[config.mk]
export PLATFORM = asap7
export DESIGN_NAME = mips_mc_control
export DESIGN_NICKNAME = d
export VERILOG_FILES = /design/src/rtl/mips_mc_control.sv
export SDC_FILE = /design/constraint.sdc
export NUM_CORES = 1
export LEC_CHECK = 0
export BUFFER_PORTS_ARGS = -buffer_cell BUFx2_ASAP7_75t_R
export CORE_ASPECT_RATIO = 0.6
export CORE_MARGIN = 1.5
export CORE_UTILIZATION = 23
export CORNER = BC
export DETAILED_ROUTE_END_ITERATION = 8
export PLACE_DENSITY = 0.53
export SYNTH_ARGS = -nofsm -noshare
export SYNTH_HDL_FRONTEND = slang
export SYNTH_SLANG_ARGS = --single-unit
[constraint.sdc]
# times in ps, capacitances in fF
create_clock -name CLK -period 210 [get_ports CLK]
set_input_delay 10.5 -clock CLK [delete_from_list [all_inputs] [get_ports CLK]]
set_output_delay 10.5 -clock CLK [all_outputs]
set_load 3 [all_outputs]
[src/rtl/mips_mc_control.sv]
// Main control FSM for the multi-cycle MIPS core: Moore outputs drive every datapath select/enable.
// Optional `MC_CTRL_BNE_EN routes opcode 000101 (bne) through the BEQ state with BranchNe set.
module mips_mc_control #(
  parameter int OP_WIDTH    = 6,
  parameter int STATE_WIDTH = 4
) (
  input  logic                   CLK,
  input  logic                   Reset,
  input  logic [OP_WIDTH-1:0]    Op,
  output logic                   PCWrite,
  output logic                   PCWriteCond,
  output logic                   BranchNe,
  output logic                   IorD,
  output logic                   MemRead,
  output logic                   MemWrite,
  output logic                   MemtoReg,
  output logic                   IRWrite,
  output logic [1:0]             PCSource,
  output logic [1:0]             ALUOp,
  output logic                   ALUSrcA,
  output logic [1:0]             ALUSrcB,
  output logic                   RegWrite,
  output logic                   RegDst,
  output logic                   Illegal,
  output logic [STATE_WIDTH-1:0] State
);

  localparam logic [STATE_WIDTH-1:0] FETCH  = STATE_WIDTH'(0);
  localparam logic [STATE_WIDTH-1:0] DECODE = STATE_WIDTH'(1);
  localparam logic [STATE_WIDTH-1:0] MEMADR = STATE_WIDTH'(2);
  localparam logic [STATE_WIDTH-1:0] MEMRD  = STATE_WIDTH'(3);
  localparam logic [STATE_WIDTH-1:0] MEMWB  = STATE_WIDTH'(4);
  localparam logic [STATE_WIDTH-1:0] MEMWR  = STATE_WIDTH'(5);
  localparam logic [STATE_WIDTH-1:0] RTEX   = STATE_WIDTH'(6);
  localparam logic [STATE_WIDTH-1:0] RTWB   = STATE_WIDTH'(7);
  localparam logic [STATE_WIDTH-1:0] BEQ    = STATE_WIDTH'(8);
  localparam logic [STATE_WIDTH-1:0] JMP    = STATE_WIDTH'(9);
  localparam logic [STATE_WIDTH-1:0] ADDIEX = STATE_WIDTH'(10);
  localparam logic [STATE_WIDTH-1:0] ADDIWB = STATE_WIDTH'(11);

  localparam logic [OP_WIDTH-1:0] OP_RTYPE = OP_WIDTH'(6'b000000);
  localparam logic [OP_WIDTH-1:0] OP_J     = OP_WIDTH'(6'b000010);
  localparam logic [OP_WIDTH-1:0] OP_BEQ   = OP_WIDTH'(6'b000100);
  localparam logic [OP_WIDTH-1:0] OP_ADDI  = OP_WIDTH'(6'b001000);
  localparam logic [OP_WIDTH-1:0] OP_LW    = OP_WIDTH'(6'b100011);
  localparam logic [OP_WIDTH-1:0] OP_SW    = OP_WIDTH'(6'b101011);
`ifdef MC_CTRL_BNE_EN
  localparam logic [OP_WIDTH-1:0] OP_BNE   = OP_WIDTH'(6'b000101);
`endif

  typedef struct packed {
    logic       pcwrite;
    logic       pcwritecond;
    logic       iord;
    logic       memread;
    logic       memwrite;
    logic       memtoreg;
    logic       irwrite;
    logic [1:0] pcsource;
    logic [1:0] aluop;
    logic       alusrca;
    logic [1:0] alusrcb;
    logic       regwrite;
    logic       regdst;
  } ctrl_t;

  logic [STATE_WIDTH-1:0] state_q, state_d;
  logic                   illegal_dec;
  ctrl_t                  ctrl;

  always_ff @(posedge CLK) begin
    if (!Reset) state_q <= FETCH;
    else        state_q <= state_d;
  end

  // Next-state: Op only matters in DECODE and MEMADR, where the IR is stable.
  always_comb begin
    state_d     = FETCH;
    illegal_dec = 1'b0;
    case (state_q)
      FETCH:  state_d = DECODE;
      DECODE: begin
        case (Op)
          OP_LW, OP_SW: state_d = MEMADR;
          OP_RTYPE:     state_d = RTEX;
          OP_BEQ:       state_d = BEQ;
`ifdef MC_CTRL_BNE_EN
          OP_BNE:       state_d = BEQ;
`endif
          OP_J:         state_d = JMP;
          OP_ADDI:      state_d = ADDIEX;
          default: begin
            state_d     = FETCH;
            illegal_dec = 1'b1;
          end
        endcase
      end
      MEMADR: state_d = (Op == OP_SW) ? MEMWR : MEMRD;
      MEMRD:  state_d = MEMWB;
      RTEX:   state_d = RTWB;
      ADDIEX: state_d = ADDIWB;
      default: state_d = FETCH;
    endcase
  end

  // Moore output table; reset overrides everything so no write enable fires mid-abort.
  always_comb begin
    ctrl = '0;
    case (state_q)
      FETCH: begin
        ctrl.memread = 1'b1;
        ctrl.irwrite = 1'b1;
        ctrl.alusrcb = 2'b01;
        ctrl.pcwrite = 1'b1;
      end
      DECODE: ctrl.alusrcb = 2'b11;
      MEMADR, ADDIEX: begin
        ctrl.alusrca = 1'b1;
        ctrl.alusrcb = 2'b10;
      end
      MEMRD: begin
        ctrl.memread = 1'b1;
        ctrl.iord    = 1'b1;
      end
      MEMWB: begin
        ctrl.regwrite = 1'b1;
        ctrl.memtoreg = 1'b1;
      end
      MEMWR: begin
        ctrl.memwrite = 1'b1;
        ctrl.iord     = 1'b1;
      end
      RTEX: begin
        ctrl.alusrca = 1'b1;
        ctrl.aluop   = 2'b10;
      end
      RTWB: begin
        ctrl.regwrite = 1'b1;
        ctrl.regdst   = 1'b1;
      end
      ADDIWB: ctrl.regwrite = 1'b1;
      BEQ: begin
        ctrl.alusrca     = 1'b1;
        ctrl.aluop       = 2'b01;
        ctrl.pcwritecond = 1'b1;
        ctrl.pcsource    = 2'b01;
      end
      JMP: begin
        ctrl.pcwrite  = 1'b1;
        ctrl.pcsource = 2'b10;
      end
      default: ctrl = '0;
    endcase
    if (!Reset) ctrl = '0;
  end

  assign PCWrite     = ctrl.pcwrite;
  assign PCWriteCond = ctrl.pcwritecond;
  assign IorD        = ctrl.iord;
  assign MemRead     = ctrl.memread;
  assign MemWrite    = ctrl.memwrite;
  assign MemtoReg    = ctrl.memtoreg;
  assign IRWrite     = ctrl.irwrite;
  assign PCSource    = ctrl.pcsource;
  assign ALUOp       = ctrl.aluop;
  assign ALUSrcA     = ctrl.alusrca;
  assign ALUSrcB     = ctrl.alusrcb;
  assign RegWrite    = ctrl.regwrite;
  assign RegDst      = ctrl.regdst;
  assign Illegal     = Reset & (state_q == DECODE) & illegal_dec;
  assign State       = Reset ? state_q : FETCH;

`ifdef MC_CTRL_BNE_EN
  // Remember which branch flavour was decoded so BranchNe stays a pure state output.
  logic bne_q;
  always_ff @(posedge CLK) begin
    if (!Reset)                 bne_q <= 1'b0;
    else if (state_q == DECODE) bne_q <= (Op == OP_BNE);
  end
  assign BranchNe = Reset & (state_q == BEQ) & bne_q;
`else
  assign BranchNe = 1'b0;
`endif

  mem_excl_a: assert property (@(posedge CLK) !(MemRead && MemWrite));
  pc_excl_a:  assert property (@(posedge CLK) !(PCWrite && PCWriteCond));

endmodule

# Yosys cells after proc, flatten, opt, wreduce, memory -nomap -nowiden
# Cells that the tools add are included.
# Widths: inputs -> output; s select.
# op_classes
reduce_logical,10
n_mux,20
eq_ne,16
n_addsub,0
n_shift,0
n_mul,0
magnitude_cmp,0
bitwise_logic,2
n_div,0
# op_table
op,count
$pmux 4 s6,1
$pmux 4 s5,1
$eq 4x3->1 const B,4
$eq 4x4->1 const B,4
$mux 16,1
$eq 6x6->1 const B,2
$mux 1,12
$reduce_or 2->1,5
$eq 4x2->1 const B,2
$pmux 2 s2,2
$eq 6x2->1 const B,1
$eq 6x3->1 const B,1
$eq 6x4->1 const B,1
$logic_not 6->1,1
$pmux 2 s3,1
$reduce_or 6->1,1
$eq 4x1->1 const B,1
$logic_not 4->1,1
$mux 4,1
$reduce_or 4->1,1
$mux 3,1
$reduce_or 3->1,1
$and 1x1->1,2
# word_totals
inputBits,8
mem_bits_ro,0
latchBits,0
mem_count,0
ff_bits,4
mem_bits_rw,0

# Longest topological paths before layout
# Gate-level depths: netlist (run 1).
# depth
depth_word,5
ltp_mapped,5
ltp_nobuf,4

# Worst setup path before layout (run 1)
# OpenSTA, ideal clock, no wires.
# synth_timing
kind,register to register
startpoint,reg state_q[1]
endpoint,reg state_q[1]
required_time_ps,194.8
arrival_time_ps,133.1
path_buffers,1
setup_ps,15.2
setup_slack_ps,61.8
stages_incl_launch_ff,6
path_cell_list,DFFHQNx1 > BUFx12f > AND2x4 > AND3x2 > AO32x1 > OA211x2
# synth_between
elab_chain_cells,2
# synth_rtl
element,line_no,rtl
"start, declared",67,"logic [STATE_WIDTH-1:0] state_q, state_d;"
"start signal, assigned",73,else state_q <= state_d;
$eq 4x4->1 (tied with other cells),80,case (state_q)
$pmux 4 s6 *,80,
# Mark *: on every way between the ends. The rest lies on a longest branch, timed or not.
# A chain may end at the register's enable or synchronous reset.

# Final worst setup path (run 1)
# layout_timing
startpoint,reg state_q[3]
endpoint,out PCWrite
# layout_between
elab_chain_cells,4
# layout_rtl
element,line_no,rtl
$eq 4x4->1 or $logic_not 4->1 (tied branches),109,case (state_q)
$reduce_or 2->1 (no line) *,n/a,
$mux 1 *,109,
$mux 16 *,154,if (!Reset) ctrl = '0;
"end, declared",10,"output logic PCWrite,"
# Marks and branches as above.

==> results.cfg, run 1 <==
[logic_synthesis]
ys_seq_area_share_pct = 12.3
yosys.area.top_type = DFFHQNx1
synth_top_flop_cell = DFFHQNx1
ys_warn_count = 1
synth.most_common_cell = AND3x1
async_reset_ff_share_pct = 0
yosysUniqueCellTypes = 31
synth_area_per_cell_um2 = 0.111
synthCells = 85
synth.net_count = 93
synth_top_cell_area_share_pct = 12.3
ys_seq_elements = 4
synth_common_cells = 13 x AND3x1, 6 x NOR2x1, 5 x AND2x2, 5 x INVx1
synth_area_leaders = DFFHQNx1 12%, AND3x1 12%, AND2x4 6.2%
netlist_area_um2 = 9.46

[layout]
reg.largest.list = state_q x4
drive_gt1_share_pct = 59.1
largest-register = state_q
area_growth_pct = 25.0
largest_register_ffs = 4
antenna_cells = 0
nets = 120

[clock_tree]
cts_buffer_depth = 2
numCtsBuffers = 3
clk_latency_ps = 25
post_cts_resize_count = 0
postCtsSetupRepairBufs = 0
cts_root_buf = BUFx2
holdBufCountCts = 0
cts_tree = built
clkTransAtPathRegs_ps = 7
cts.sinks = 4
htreeDepth = 1

[worst_setup_path]
worstPathMaxFanout = 11
worstSetupPathType = flip-flop to output port
critPathLaunch = state_q[3]
worstPathArrival_ps = 184
crit_end = PCWrite
worstPathRequired_ps = 200
r2r-start = state_q[3]
rrSetupSlack_ps = 46
start_kind = flip-flop
worstRegToRegCells = 4
end_kind = output port
worstReg2RegEnd = state_q[1]

[die]
pin_count = 30
die_area_um2 = 89.9
start_util_pct = 25.0
dieHeight_um = 7.97
core_um2 = 37.9
rows = 17
die_w_um = 11.3

[routing]
ant_nets = 0
remaining_drc_errors = 0
drt_pre_antenna_iters = 3
drt_iter0_markers = 22
wl_um = 240
viasPerCell = 6.02
drt-wirelength-per-cell_um = 1.67
num_vias = 867

[sta]
tns_ps = 0
setup_viol = 0
rsz0062_at_grt = false
drv_slew = 0
post-route-period-util_pct = 92.4
max_freq_mhz = 5150
tightest_slew_ps = 85.2
setup_slack_ps = 16.0
fin_crit_ps = 194
fin_worst_skew_ps = 0.746
slew_headroom_pct = 73.4
hold_violations = 0

[run_status]
outcome = complete, no violations

[power_and_ir_drop]
p_per_area_mw_per_mm2 = 8560
power_switching_share_pct = 33.3
peakVddDrop_uv = 1660
switching_power_uw = 33.8
seqPwrFrac_pct = 30.7
clkPwrFrac_pct = 29.7
power_uw = 101
p_int_uw = 67.5
p_comb_share_pct = 39.5
power_leakage_uw = 0.00868

[placement]
hpwl_um = 203
gp_congestion = 0.508
io_buffer_count = 28
pre_cts_ws_ps = 44.7

[global_route]
grt_usage_pct = 3.44
grt_pass1_vias = 846
grt_pass1_wl_um = 385
grt_max_degree = 16
grt.overflow.total = 0

[job]
maxCapViolations = 0

[hold_path]
min_path_type = primary input to flip-flop
==> how the worst min path moves through the flow <==
stage	slack (ps)	end	start	depth (start not counted)
after detailed placement	37	state_q[0]	Reset	2
final	11	state_q[0]	Reset	2
after global routing	10	state_q[0]	Reset	2
after floorplan	26	state_q[0]	Reset	2
after CTS	10	state_q[0]	Reset	2
after global placement	37	state_q[0]	Reset	2
==> layer usage <==
layer  track usage, %  routed length (um)  vias to the layer above
M6                  0                   0                        0
M4               2.40                  25                       25
M1                  -                   -                      342
M5               1.14                  22                        0
M7                  0                   0                        -
M3               6.12                  99                       58
M2               7.21                  93                      442
==> logic make-up after synthesis <==
| group | Yosys count | synth area share (%) |
|---|---|---|
| flops | 4 | 12.3 |
| simple gates | 47 | 49.8 |
| compound gates | 12 | 13.3 |
| buf+inv | 16 | 16.3 |
| xor+xnor | 3 | 5.08 |
| other cells | 1 | 0.462 |
| fa+ha+maj | 2 | 2.77 |
==> power by group through the flow <==
stage	clock [uW]	combinational, uW	sequential, uW
after floorplan	0	29.8	31.2
after global placement	0	40.0	31.7
after detailed placement	0	40.3	31.7
after CTS	30.4	40.4	31.1
after global routing	32.5	42.0	31.2
final	30.1	40.0	31.1
==> per-stage QoR <==
stage,utilization [%],std cells,hold slack (ps),cell area (um2)
finish,31.2,144,10.7,11.8
global route,31.2,144,10.5,11.8
detailed placement,30.6,141,37.1,11.6
CTS,31.2,144,9.81,11.8
floorplan,-,85,26.3,9.46
global placement,30.6,141,37.2,11.6
==> worst max-delay path: stages (launching register included) <==
cell      delay [ps]
DFFHQNx1          64
AND2x4            29
AND3x2            15
AND2x4            14
OR2x6             17
BUFx2             16
==> final cells by class <==
cell class                      instances  area [um2]
Fill cell                             190        26.1
Multi-Input combinational cell         64        6.71
Timing Repair Buffer                   31        2.30
Sequential cell                         4        1.17
Tap cell                               34       0.991
Inverter                                7       0.394
Clock buffer                            3       0.219
Tie cell                                1      0.0437
==> cell usage in the layout, fill, tap and decap left out <==
cell / instances
DFFHQNx1: 4
OA21x2: 2
AND2x2: 5
MAJx2: 2
BUFx2: 31
INVx1: 5
OR3x1: 1
AO21x1: 4
INVx3: 1
OR2x6: 1
NAND3x1: 1
XNOR2x2: 1
BUFx3: 3
AND3x1: 13
OR4x1: 1
OA211x2: 4
NAND2x1: 4
INVx5: 1
OR2x2: 2
AO32x1: 2
AND2x4: 4
AND4x1: 2
AND3x2: 2
OR3x2: 1
AND5x1: 1
NOR2x1: 6
TIELOx1: 1
AND4x2: 3
XOR2x2: 2
Note: power is estimated with default switching activity, not from simulation.
==> run 2, diff against run 1 <==
--- a/config.mk
+++ b/config.mk
@@ -11,6 +11,7 @@
 export CORE_UTILIZATION = 23
 export CORNER = BC
 export DETAILED_ROUTE_END_ITERATION = 8
+export GPL_TIMING_DRIVEN = 0
 export PLACE_DENSITY = 0.53
 export SYNTH_ARGS = -nofsm -noshare
 export SYNTH_HDL_FRONTEND = slang
==> run 2 against run 1 <==
Die area unchanged. Worst setup slack better by 11 ps. Routed wire length fell by 2.1%. Final cell count grew 4.2%.
==> results.cfg, run 2 (synthesis gave the netlist of run 1 again) <==
[power_and_ir_drop]
power_leakage_uw = 0.0103
power_uw = 103
peakVddDrop_uv = 1450
p_per_area_mw_per_mm2 = 8120

[routing]
num_vias = 856
viasPerCell = 5.71
wl_m4_um = 22
remaining_drc_errors = 0
wl_um = 235
ant_nets = 0
wl_m2_um = 96
drt-wirelength-per-cell_um = 1.57
drt_pre_antenna_iters = 2
wl_m3_um = 91
drt_iter0_markers = 25

[sta]
slew_headroom_pct = 86.1
post-route-period-util_pct = 87.1
fin_crit_ps = 183
tightest_slew_ps = 44.4
max_freq_mhz = 5470
drv_slew = 0
setup_viol = 0
tns_ps = 0
fin_worst_skew_ps = 0.739
rsz0062_at_grt = false
hold_violations = 0

[die]
dieHeight_um = 7.97
rows = 17
die_w_um = 11.3
die_area_um2 = 89.9
start_util_pct = 25.0
pin_count = 30
core_um2 = 37.9

[global_route]
grt_pass1_vias = 797
grt_pass1_wl_um = 365
grt_max_degree = 11
grt_usage_pct = 3.25
grt.overflow.total = 0

[clock_tree]
postCtsSetupRepairBufs = 0
post_cts_resize_count = 0
cts_buffer_depth = 2
clk_latency_ps = 25
holdBufCountCts = 0
cts.sinks = 4
numCtsBuffers = 3
htreeDepth = 1
cts_root_buf = BUFx2
clkTransAtPathRegs_ps = 7
cts_tree = built

[layout]
nets = 126
drive_gt1_share_pct = 61.2
area_growth_pct = 34.4
antenna_cells = 0
reg.largest.list = state_q x4
stdcell_area_um2 = 12.7
layout_common_cells = 34 x BUFx2, 13 x AND3x1, 6 x NOR2x1, 5 x INVx1, 5 x AND2x2
largest_register_ffs = 4
layout_commonest_cell = BUFx2
largest-register = state_q

[worst_setup_path]
worstPathRequired_ps = 200
slowest_stage = DFFHQNx1
worstPathArrival_ps = 172
cp_num_buf_inv = 2
cpPeakStageDelay_ps = 42
worstPathMaxFanout = 10
cp_common_cell = AND2x4
end_kind = output port
start_kind = flip-flop
path_cells = BUFx12f > AND2x4 > AND3x2 > AND2x4 > OR2x6 > BUFx2
crit_family = simple AND/OR/NAND/NOR gates
worstSetupPathType = flip-flop to output port

[placement]
io_buffer_count = 28
placed_area_um2 = 12.5
hpwl_um = 203
gp_congestion = 0.514

[run_status]
outcome = complete, no violations

[hold_path]
min_path_type = primary input to flip-flop

[job]
maxCapViolations = 0
-- run 2: cell count changes in the layout (fill, tap and decap cells not counted), sizes merged --
cell	delta
BUF	+6
-- run 2: worst paths after layout --
check	startpoint	endpoint	slack (ps)	depth (start not counted)
worst max-delay path	state_q[1]	PCWrite	27	6
worst min-delay path	Reset	state_q[0]	23	3
worst max register to register	state_q[1]	state_q[1]	58	5
worst min register to register	state_q[0]	state_q[0]	73	3
-- run 2: stage by stage --
| step | utilization (%) | setup WS [ps] | hold WS [ps] | instances |
|---|---|---|---|---|
| final | 33.5 | 27.1 | 22.6 | 150 |
| after global routing | 33.5 | 24.4 | 23.3 | 150 |
| after CTS | 33.5 | 27.6 | 21.7 | 150 |
| after detailed placement | 32.9 | 55.4 | 48.6 | 147 |
| after global placement | 32.9 | 55.1 | 49.2 | 147 |
| after floorplan | - | 61.8 | 26.3 | 85 |
-- run 2: cell type report --
class	instances	area [um2]
buffer	9	1.15
clock buffer	3	0.219
fill	191	25.2
inverter	7	0.394
multi-input combinational	64	6.71
sequential	4	1.17
tap	34	0.991
tie	1	0.0437
timing repair buffer	28	2.04
-- run 2: tightest hold or removal path, cell delays in order --
cell,delay [ps]
BUFx2,15
BUFx3,18
AND3x1,13
-- run 2: power breakdown --
part	switching [uW]	leakage (uW)	internal [uW]
clock	10.8	0.000130	18.8
sequential	0.651	0.000652	30.1
combinational	22.3	0.00949	20.7
total	33.8	0.0103	69.5
-- run 2: per-layer routing --
| metal | GRT usage [%] | share of wire, % | vias to the layer above |
|---|---|---|---|
| M6 | 0 | 0 | 0 |
| M3 | 5.60 | 39 | 58 |
| M4 | 1.86 | 9.4 | 25 |
| M1 | - | - | 354 |
| M5 | 1.19 | 10 | 0 |
| M2 | 7.29 | 41 | 419 |
| M7 | 0 | 0 | - |
